<file path="src/rtl/core_pkg.sv">
// Shared types for the core pipeline control: forwarding selects, result-source
// encodings and the memory-wait FSM state.
package core_pkg;

    typedef enum logic [1:0] {
        FWD_RF = 2'b00,
        FWD_W  = 2'b01,
        FWD_M  = 2'b10
    } fwd_sel_t;

    localparam logic [1:0] RESULT_SRC_LOAD = 2'b01;

    typedef enum logic {
        RUN      = 1'b0,
        MEM_WAIT = 1'b1
    } memwait_state_t;

    // A destination register only matters when it is written and is not x0.
    function automatic logic reg_hit(input logic       i_we,
                                     input logic [4:0] i_rd,
                                     input logic [4:0] i_rs);
        return i_we && (i_rd == i_rs) && (i_rs != 5'd0);
    endfunction

endpackage

</file>
<file path="src/rtl/hazard_fwd_sel.sv">
// Per-operand forwarding select for the execute stage; M beats W, x0 never forwarded.
module hazard_fwd_sel
    import core_pkg::*;
(
    input  logic [4:0] i_rs,
    input  logic [4:0] i_rd_m,
    input  logic       i_reg_write_m,
    input  logic [4:0] i_rd_w,
    input  logic       i_reg_write_w,
    output fwd_sel_t   o_sel
);

    logic w_hit_m;
    logic w_hit_w;

    assign w_hit_m = reg_hit(i_reg_write_m, i_rd_m, i_rs);
    assign w_hit_w = reg_hit(i_reg_write_w, i_rd_w, i_rs);

    always_comb begin
        o_sel = FWD_RF;
        if (w_hit_m) begin
            o_sel = FWD_M;
        end else if (w_hit_w) begin
            o_sel = FWD_W;
        end
    end

endmodule

</file>
<file path="src/rtl/hazard_ctrl.sv">
// Pipeline hazard controller: forwarding, load-use bubble, redirect flush and data-memory wait.
// Define HAZARD_PERF_CNT_EN to add the stall/load-use/flush performance counters.
module hazard_ctrl
    import core_pkg::*;
#(
    parameter int unsigned MEM_TIMEOUT = 255,
    parameter int unsigned CNT_W       = 32
)
(
    input  logic       clk,
    input  logic       rst_n,
    input  logic [4:0] rs1_regD,
    input  logic [4:0] rs2_regD,
    input  logic [4:0] rs1_regE,
    input  logic [4:0] rs2_regE,
    input  logic [4:0] RdE,
    input  logic [1:0] ResultSrcE,
    input  logic       PCSrcE,
    input  logic [4:0] RdM,
    input  logic       RegWriteM,
    input  logic [4:0] RdW,
    input  logic       RegWriteW,
    input  logic       dmem_req_M,
    input  logic       dmem_ready,
    output logic       StallF,
    output logic       StallD,
    output logic       StallE,
    output logic       StallM,
    output logic       FlushD,
    output logic       FlushE,
    output logic [1:0] ForwardAE,
    output logic [1:0] ForwardBE,
    output logic       mem_timeout_err
`ifdef HAZARD_PERF_CNT_EN
    ,
    output logic [CNT_W-1:0] stall_cycles_o,
    output logic [CNT_W-1:0] loaduse_cnt_o,
    output logic [CNT_W-1:0] flush_cnt_o
`endif
);

    localparam int unsigned WCNT_W = $clog2(MEM_TIMEOUT + 1);
    localparam logic [WCNT_W-1:0] WCNT_MAX = WCNT_W'(MEM_TIMEOUT);

    if (MEM_TIMEOUT < 1 || MEM_TIMEOUT > 65535 || CNT_W < 1) begin : g_bad_param
        $error("hazard_ctrl: MEM_TIMEOUT must be 1..65535 and CNT_W at least 1");
    end

    memwait_state_t      r_state;
    memwait_state_t      w_state_next;
    logic [WCNT_W-1:0]   r_wait_cnt;
    logic [WCNT_W-1:0]   w_wait_cnt_next;
    logic                r_timeout_err;

    logic w_req_miss;
    logic w_mem_wait;
    logic w_load_use;
    logic w_redirect;
    logic w_bubble;
    logic w_err_set;

    fwd_sel_t w_fwd_a;
    fwd_sel_t w_fwd_b;

    genvar gi;
    for (gi = 0; gi < 2; gi++) begin : g_fwd
        logic [4:0] w_rs;
        fwd_sel_t   w_sel;
        assign w_rs = (gi == 0) ? rs1_regE : rs2_regE;
        hazard_fwd_sel u_fwd_sel (
            .i_rs          (w_rs),
            .i_rd_m        (RdM),
            .i_reg_write_m (RegWriteM),
            .i_rd_w        (RdW),
            .i_reg_write_w (RegWriteW),
            .o_sel         (w_sel)
        );
    end

    assign w_fwd_a   = g_fwd[0].w_sel;
    assign w_fwd_b   = g_fwd[1].w_sel;
    assign ForwardAE = w_fwd_a;
    assign ForwardBE = w_fwd_b;

    // The wait is combinational on dmem_ready so stalls drop in the completing cycle.
    assign w_req_miss = dmem_req_M && !dmem_ready;
    assign w_mem_wait = w_req_miss || ((r_state == MEM_WAIT) && !dmem_ready);

    assign w_load_use = (ResultSrcE == RESULT_SRC_LOAD) && (RdE != 5'd0) &&
                        ((RdE == rs1_regD) || (RdE == rs2_regD));

    // A redirect squashes the load-use consumer anyway, so it wins over the bubble.
    assign w_redirect = PCSrcE && !w_mem_wait;
    assign w_bubble   = w_load_use && !PCSrcE && !w_mem_wait;

    always_ff @(posedge clk or negedge rst_n) begin
        if (!rst_n) begin
            r_state <= RUN;
        end else begin
            r_state <= w_state_next;
        end
    end

    always_comb begin
        w_state_next = r_state;
        case (r_state)
            RUN: begin
                if (w_req_miss) begin
                    w_state_next = MEM_WAIT;
                end
            end
            MEM_WAIT: begin
                if (dmem_ready) begin
                    w_state_next = RUN;
                end
            end
            default: w_state_next = RUN;
        endcase
    end

    always_comb begin
        StallF = w_mem_wait || w_bubble;
        StallD = w_mem_wait || w_bubble;
        StallE = w_mem_wait;
        StallM = w_mem_wait;
        FlushD = w_redirect;
        FlushE = w_redirect || w_bubble;
    end

    always_comb begin
        w_wait_cnt_next = r_wait_cnt;
        case (r_state)
            RUN: begin
                if (w_req_miss) begin
                    w_wait_cnt_next = WCNT_W'(1);
                end
            end
            MEM_WAIT: begin
                if (dmem_ready) begin
                    w_wait_cnt_next = '0;
                end else if (r_wait_cnt != WCNT_MAX) begin
                    w_wait_cnt_next = r_wait_cnt + WCNT_W'(1);
                end
            end
            default: w_wait_cnt_next = '0;
        endcase
    end

    // The error latches on the edge that ends the MEM_TIMEOUT-th consecutive wait cycle.
    assign w_err_set = w_mem_wait && (w_wait_cnt_next == WCNT_MAX);

    always_ff @(posedge clk or negedge rst_n) begin
        if (!rst_n) begin
            r_wait_cnt    <= '0;
            r_timeout_err <= 1'b0;
        end else begin
            r_wait_cnt <= w_wait_cnt_next;
            if (w_err_set) begin
                r_timeout_err <= 1'b1;
            end
        end
    end

    assign mem_timeout_err = r_timeout_err;

`ifdef HAZARD_PERF_CNT_EN
    logic [CNT_W-1:0] r_stall_cycles;
    logic [CNT_W-1:0] r_loaduse_cnt;
    logic [CNT_W-1:0] r_flush_cnt;

    always_ff @(posedge clk or negedge rst_n) begin
        if (!rst_n) begin
            r_stall_cycles <= '0;
            r_loaduse_cnt  <= '0;
            r_flush_cnt    <= '0;
        end else begin
            if (StallF) begin
                r_stall_cycles <= r_stall_cycles + CNT_W'(1);
            end
            if (w_bubble) begin
                r_loaduse_cnt <= r_loaduse_cnt + CNT_W'(1);
            end
            if (w_redirect) begin
                r_flush_cnt <= r_flush_cnt + CNT_W'(1);
            end
        end
    end

    assign stall_cycles_o = r_stall_cycles;
    assign loaduse_cnt_o  = r_loaduse_cnt;
    assign flush_cnt_o    = r_flush_cnt;
`endif

endmodule

</file>
<file path="config.mk">
export PLATFORM = ihp-sg13g2
export DESIGN_NAME = hazard_ctrl
export DESIGN_NICKNAME = d
export VERILOG_FILES = /design/src/rtl/core_pkg.sv /design/src/rtl/hazard_fwd_sel.sv /design/src/rtl/hazard_ctrl.sv
export SDC_FILE = /design/constraint.sdc
export NUM_CORES = 1
export LEC_CHECK = 0
export BUFFER_PORTS_ARGS = -buffer_cell sg13g2_buf_1
export CORE_MARGIN = 30
export CORE_UTILIZATION = 30
export DETAILED_ROUTE_END_ITERATION = 8
export GPL_TIMING_DRIVEN = 0
export PLACE_DENSITY = 0.64
export SLEW_MARGIN = 20
export SYNTH_ARGS = -nofsm -noshare
export SYNTH_HDL_FRONTEND = slang
export SYNTH_HIERARCHICAL = 1
export SYNTH_SLANG_ARGS = --single-unit
</file>
<file path="constraint.sdc">
create_clock -name clk -period 0.9 [get_ports clk]
set_input_delay 0.045 -clock clk [delete_from_list [all_inputs] [get_ports clk]]
set_output_delay 0.045 -clock clk [all_outputs]
set_load 0.05 [all_outputs]
</file>
; Word-level counts from Yosys, hierarchy flattened
; Index checks and enable logic that the tools add are counted.
[op_classes]
n_lt_le_gt_ge = 0
shift = 0
mux = 11
div_mod_pow = 0
n_eq_ne = 9
n_addsub = 1
n_bitwise = 1
n_reduce_logical = 26
mul = 0
[ops]
columns = op, n
row1 = $eq A5 B5 Y1, 6
row2 = $mux W8, 3
row3 = $logic_and A1 B1 Y1, 16
row4 = $pmux W8 S2, 1
row5 = $reduce_bool A5 Y1, 3
row6 = $add A8 B1 Y8 const B, 1
row7 = $eq A8 B8 Y1 const B, 1
row8 = $ne A8 B8 Y1 const B, 1
row9 = $logic_or A1 B1 Y1, 4
row10 = $mux W1, 4
row11 = $mux W2, 2
row12 = $logic_not A1 Y1, 3
row13 = $eq A2 B1 Y1 const B, 1
row14 = $pmux W1 S2, 1
row15 = $not A1 Y1, 1
[word_totals]
latch_bits = 0
ram_bits = 0
ff_bits = 10
memories = 0
output_inout_bits = 11
romBits = 0

; Logic depth before layout (Yosys ltp)
[logic_depth]
ltp_word = 6
depth_mapped = 5

; Cells and area by module
; The synthesis kept the hierarchy.
[modules_own_cells]
columns = module, area_each_um2, cells_per_inst, instances, seq_area_each_um2
row1 = hazard_ctrl, 1284.4, 90, 1, 489.9
row2 = hazard_fwd_sel, 259.5, 18, 2, 0.0

; Least setup slack after synthesis
; OpenSTA, ideal clock, no wires.
[synth_path]
kind = register -> output
from = register r_state
to = output StallF
path_buffers = 1
stages_incl_launch_ff = 5
setup_slack_ns = -0.388
t_arrival_ns = 1.243
t_required_ns = 0.855
cell_sequence = dfrbpq_1 -> o21ai_1 -> nand3_1 -> o21ai_1 -> buf_1
[synth_via]
elab_chain_len = 5
[synth_rtl]
columns = element, line
row1 = start: declaration, hazard_ctrl.sv:49  ; memwait_state_t r_state;
row2 = start signal: assignment, hazard_ctrl.sv:100  ; r_state <= w_state_next;
row3 = $logic_and A1 B1 Y1 *, hazard_ctrl.sv:87  ; assign w_mem_wait = w_req_miss || ((r_state == MEM_WAIT) && !dmem_ready);
row4 = $logic_or A1 B1 Y1 *, hazard_ctrl.sv:87
row5 = $logic_not A1 Y1, hazard_ctrl.sv:94  ; assign w_bubble = w_load_use && !PCSrcE && !w_mem_wait;
row6 = $logic_and A1 B1 Y1, hazard_ctrl.sv:94
row7 = $logic_or A1 B1 Y1 *, -
row8 = end: declaration, hazard_ctrl.sv:25  ; output logic StallF,
; Every way passes the cells marked *; elsewhere a longest branch is shown, timed or not.

; Worst setup path in the final report
[layout_path]
from = register r_state
to = output StallF
[layout_via]
elab_chain_len = 5
[layout_rtl]
columns = element, line
row1 = $logic_and A1 B1 Y1 *, hazard_ctrl.sv:87
row2 = $logic_or A1 B1 Y1 *, hazard_ctrl.sv:87
row3 = $logic_not A1 Y1, hazard_ctrl.sv:94
row4 = $logic_and A1 B1 Y1, hazard_ctrl.sv:94
row5 = $logic_or A1 B1 Y1 *, hazard_ctrl.sv:122  ; StallF = w_mem_wait || w_bubble;
; Marked as above.

==> impl_metrics.json <==
{
  "outcome": "finished, violations left",
  "violations": "negative setup slack",
  "cp_num_buf_inv": 2,
  "startpoint_type": "flip-flop",
  "ys.flop_type": "dfrbpq_1",
  "synth_top_cell_area_share": 0.272,
  "n_antenna_cell": 0,
  "grt_use_total": 0.0355,
  "synth_nets": 170,
  "clk_latency_ns": 0.17,
  "grt_pass1_wl_um": 7650,
  "path_class": "flip-flop to output pin",
  "clk_pin_slew_ns": 0.04,
  "synth.most_common_cell": "xnor2_1",
  "cp_common_cell": "o21ai_1",
  "hold_path_class": "primary input to async pin",
  "yosysWarnings": 5,
  "max_stage_delay_ns": 0.19,
  "place_congestion": 0.573,
  "grt_setup_unrepaired": "yes",
  "cts-hold-fix-buffers": 0,
  "drt_first_iter_violations": 53,
  "yosys-top-cells-area": "dfrbpq_1, xnor2_1, xor2_1",
  "cp_num_cells": 5,
  "ios": 55,
  "crit_path_top_delay_cell": "dfrbpq_2",
  "critPathTopFamily": "compound AO/OA/AOI/OAI gates",
  "yosys-top-cells-count": "xnor2_1, xor2_1, dfrbpq_1",
  "period_share": 1.15,
  "rr_worst_depth": 6,
  "taps": 0,
  "clock_tree.buffer_depth": 2,
  "yosysUniqueCellTypes": 23,
  "min_period_ns": 1.04,
  "seq_power_share": 0.536,
  "intPower_mw": 0.920,
  "drv_fanout": 0,
  "final_hold_viol_count": 0,
  "initial_core_util": 0.309,
  "sw_frac_of_total": 0.236,
  "die_w_um": 138,
  "peakVddDrop_v": 0.00348,
  "drv_cap": 0,
  "finalPower_mw": 1.21,
  "grt_pass1_vias": 1147,
  "crit_required_ns": 0.85,
  "cts.sinks": 10,
  "timing.rr.end": "r_wait_cnt[2]$_DFF_PN0_",
  "worstMarginPinSlew_ns": 0.223,
  "power_frac_comb": 0.269,
  "p_per_area_mw_per_mm2": 481,
  "drive_above_1_share": 0.190,
  "crit_chain": "o21ai_1 > nand3_1 > o21ai_1 > buf_2 > buf_8",
  "setup_ws_ns": -0.137,
  "rrSetupSlack_ns": -0.06,
  "yosysSeqAreaShare": 0.272,
  "clockRootBuffer": "buf_4",
  "pwr-share-clk": 0.195,
  "worstSetupEndpointType": "output pin",
  "die_area_mm2": 0.0189,
  "dpl.hpwl_um": 4230,
  "wl_um": 5170,
  "crit_fanout": 2,
  "syn_inst": 126,
  "skew_ns": 0.00152,
  "cp.arrival_ns": 0.99,
  "wl_per_cell_um": 26.5,
  "slew_viol_final": 0,
  "drtPass1Iterations": 4,
  "max-slew-margin-rel": 0.911,
  "num-nets-final": 240,
  "io_buffers": 54,
  "core_area_mm2": 0.00584,
  "ant_nets": 0,
  "vias": 1058,
  "ys_ff_latch": 10,
  "p_leak_nw": 224,
  "finalSetupTns_ns": -0.744,
  "core.rowCount": 20,
  "antenna_found_initial": 0,
  "grt_start_max_net_pins": 9,
  "viasPerCell": 5.43,
  "synth_area_mm2": 0.00180,
  "r2r_start": "r_wait_cnt[2]$_DFF_PN0_",
  "finalSetupViolCount": 11,
  "htree_levels": 1,
  "switchingPower_mw": 0.285,
  "overflow": 0,
  "area.growth.synth_to_final_pct": 39.0,
  "cts_buffers": 3,
  "avgSynthCellArea_um2": 14.3,
  "drcViolationCount": 0,
  "yosys.area.top_type": "dfrbpq_1",
  "max_freq_ghz": 0.964,
  "cts_tree": "done",
  "die_y_um": 138
}
## how the worst max path moves through the flow
stage                      start      to
5_1_grt        r_state$_DFF_PN0_  StallF
2_1_floorplan  r_state$_DFF_PN0_  StallF
4_1_cts        r_state$_DFF_PN0_  StallF
6_report       r_state$_DFF_PN0_  StallF
3_5_place_dp   r_state$_DFF_PN0_  StallF
3_3_place_gp   r_state$_DFF_PN0_  StallF
## through the flow
| stage | instance area, um^2 | hold slack (ns) | utilization | cells | worst slack (ns) |
|---|---|---|---|---|---|
| 2_1_floorplan | 1810 | 0.142 | - | 126 | -0.354 |
| 5_1_grt | 2510 | 0.0990 | 0.429 | 195 | -0.203 |
| 3_3_place_gp | 2200 | 0.279 | 0.377 | 180 | -0.159 |
| 4_1_cts | 2330 | 0.0936 | 0.399 | 189 | -0.115 |
| 3_5_place_dp | 2210 | 0.262 | 0.378 | 181 | -0.187 |
| 6_report | 2510 | 0.0958 | 0.429 | 195 | -0.137 |
## cell type report
type	count	area, um^2
plain buffers	7	78.0
fillers	362	3330
flip-flops and latches	10	494
multi-input cells	102	1200
repair buffers	65	642
inverters	7	38.1
clock buffers	4	50.8
## cell usage in the layout, fill, tap and decap left out, drive strengths merged
cell type   n
and2        4
nor3        3
nand4       5
o21ai       9
nand2       7
and3        2
a22oi       4
nand2b      6
a21oi       6
nor2b       3
dfrbpq     10
xor2       14
nor4        8
nor2        2
xnor2      16
nand3       8
a21o        4
inv         7
buf        76
or2         1
## logic make-up (layout without fill, tap and decap cells)
kind of cell	Yosys count	count (layout)	synth area share
and+or+nand+nor	49	49	0.297
xor gates and xnor gates	30	30	0.241
AOI/OAI and AO/OA	23	23	0.128
buffers and inverters	14	83	0.0624
DFF	10	10	0.272
## power groups by stage
stage	Clock, mW	Combinational, mW	Sequential (mW)
2_1_floorplan	0	0.167	0.650
3_3_place_gp	0	0.271	0.655
3_5_place_dp	0	0.274	0.655
4_1_cts	0.239	0.291	0.647
5_1_grt	0.259	0.352	0.649
6_report	0.235	0.324	0.647
## registers in the layout, indices dropped and copies added (netlist names)
signal / flops
r_wait_cnt: 8
mem_timeout_err: 1
r_state: 1
## layer usage
layer / track usage / wire, um / vias to the layer above
Metal4: 0 / 31 / 0
Metal5: 0 / 0 / -
Metal2: 0.0861 / 2830 / 465
Metal1: - / - / 583
Metal3: 0.0589 / 2310 / 10
## repair_timing
item,in CTS,in global routing
setup buffers,4,6
gates resized for setup,13,22
pin swaps,3,7
endpoints found under the setup margin,16,18
No activity file was read; power rests on OpenSTA's default activity.
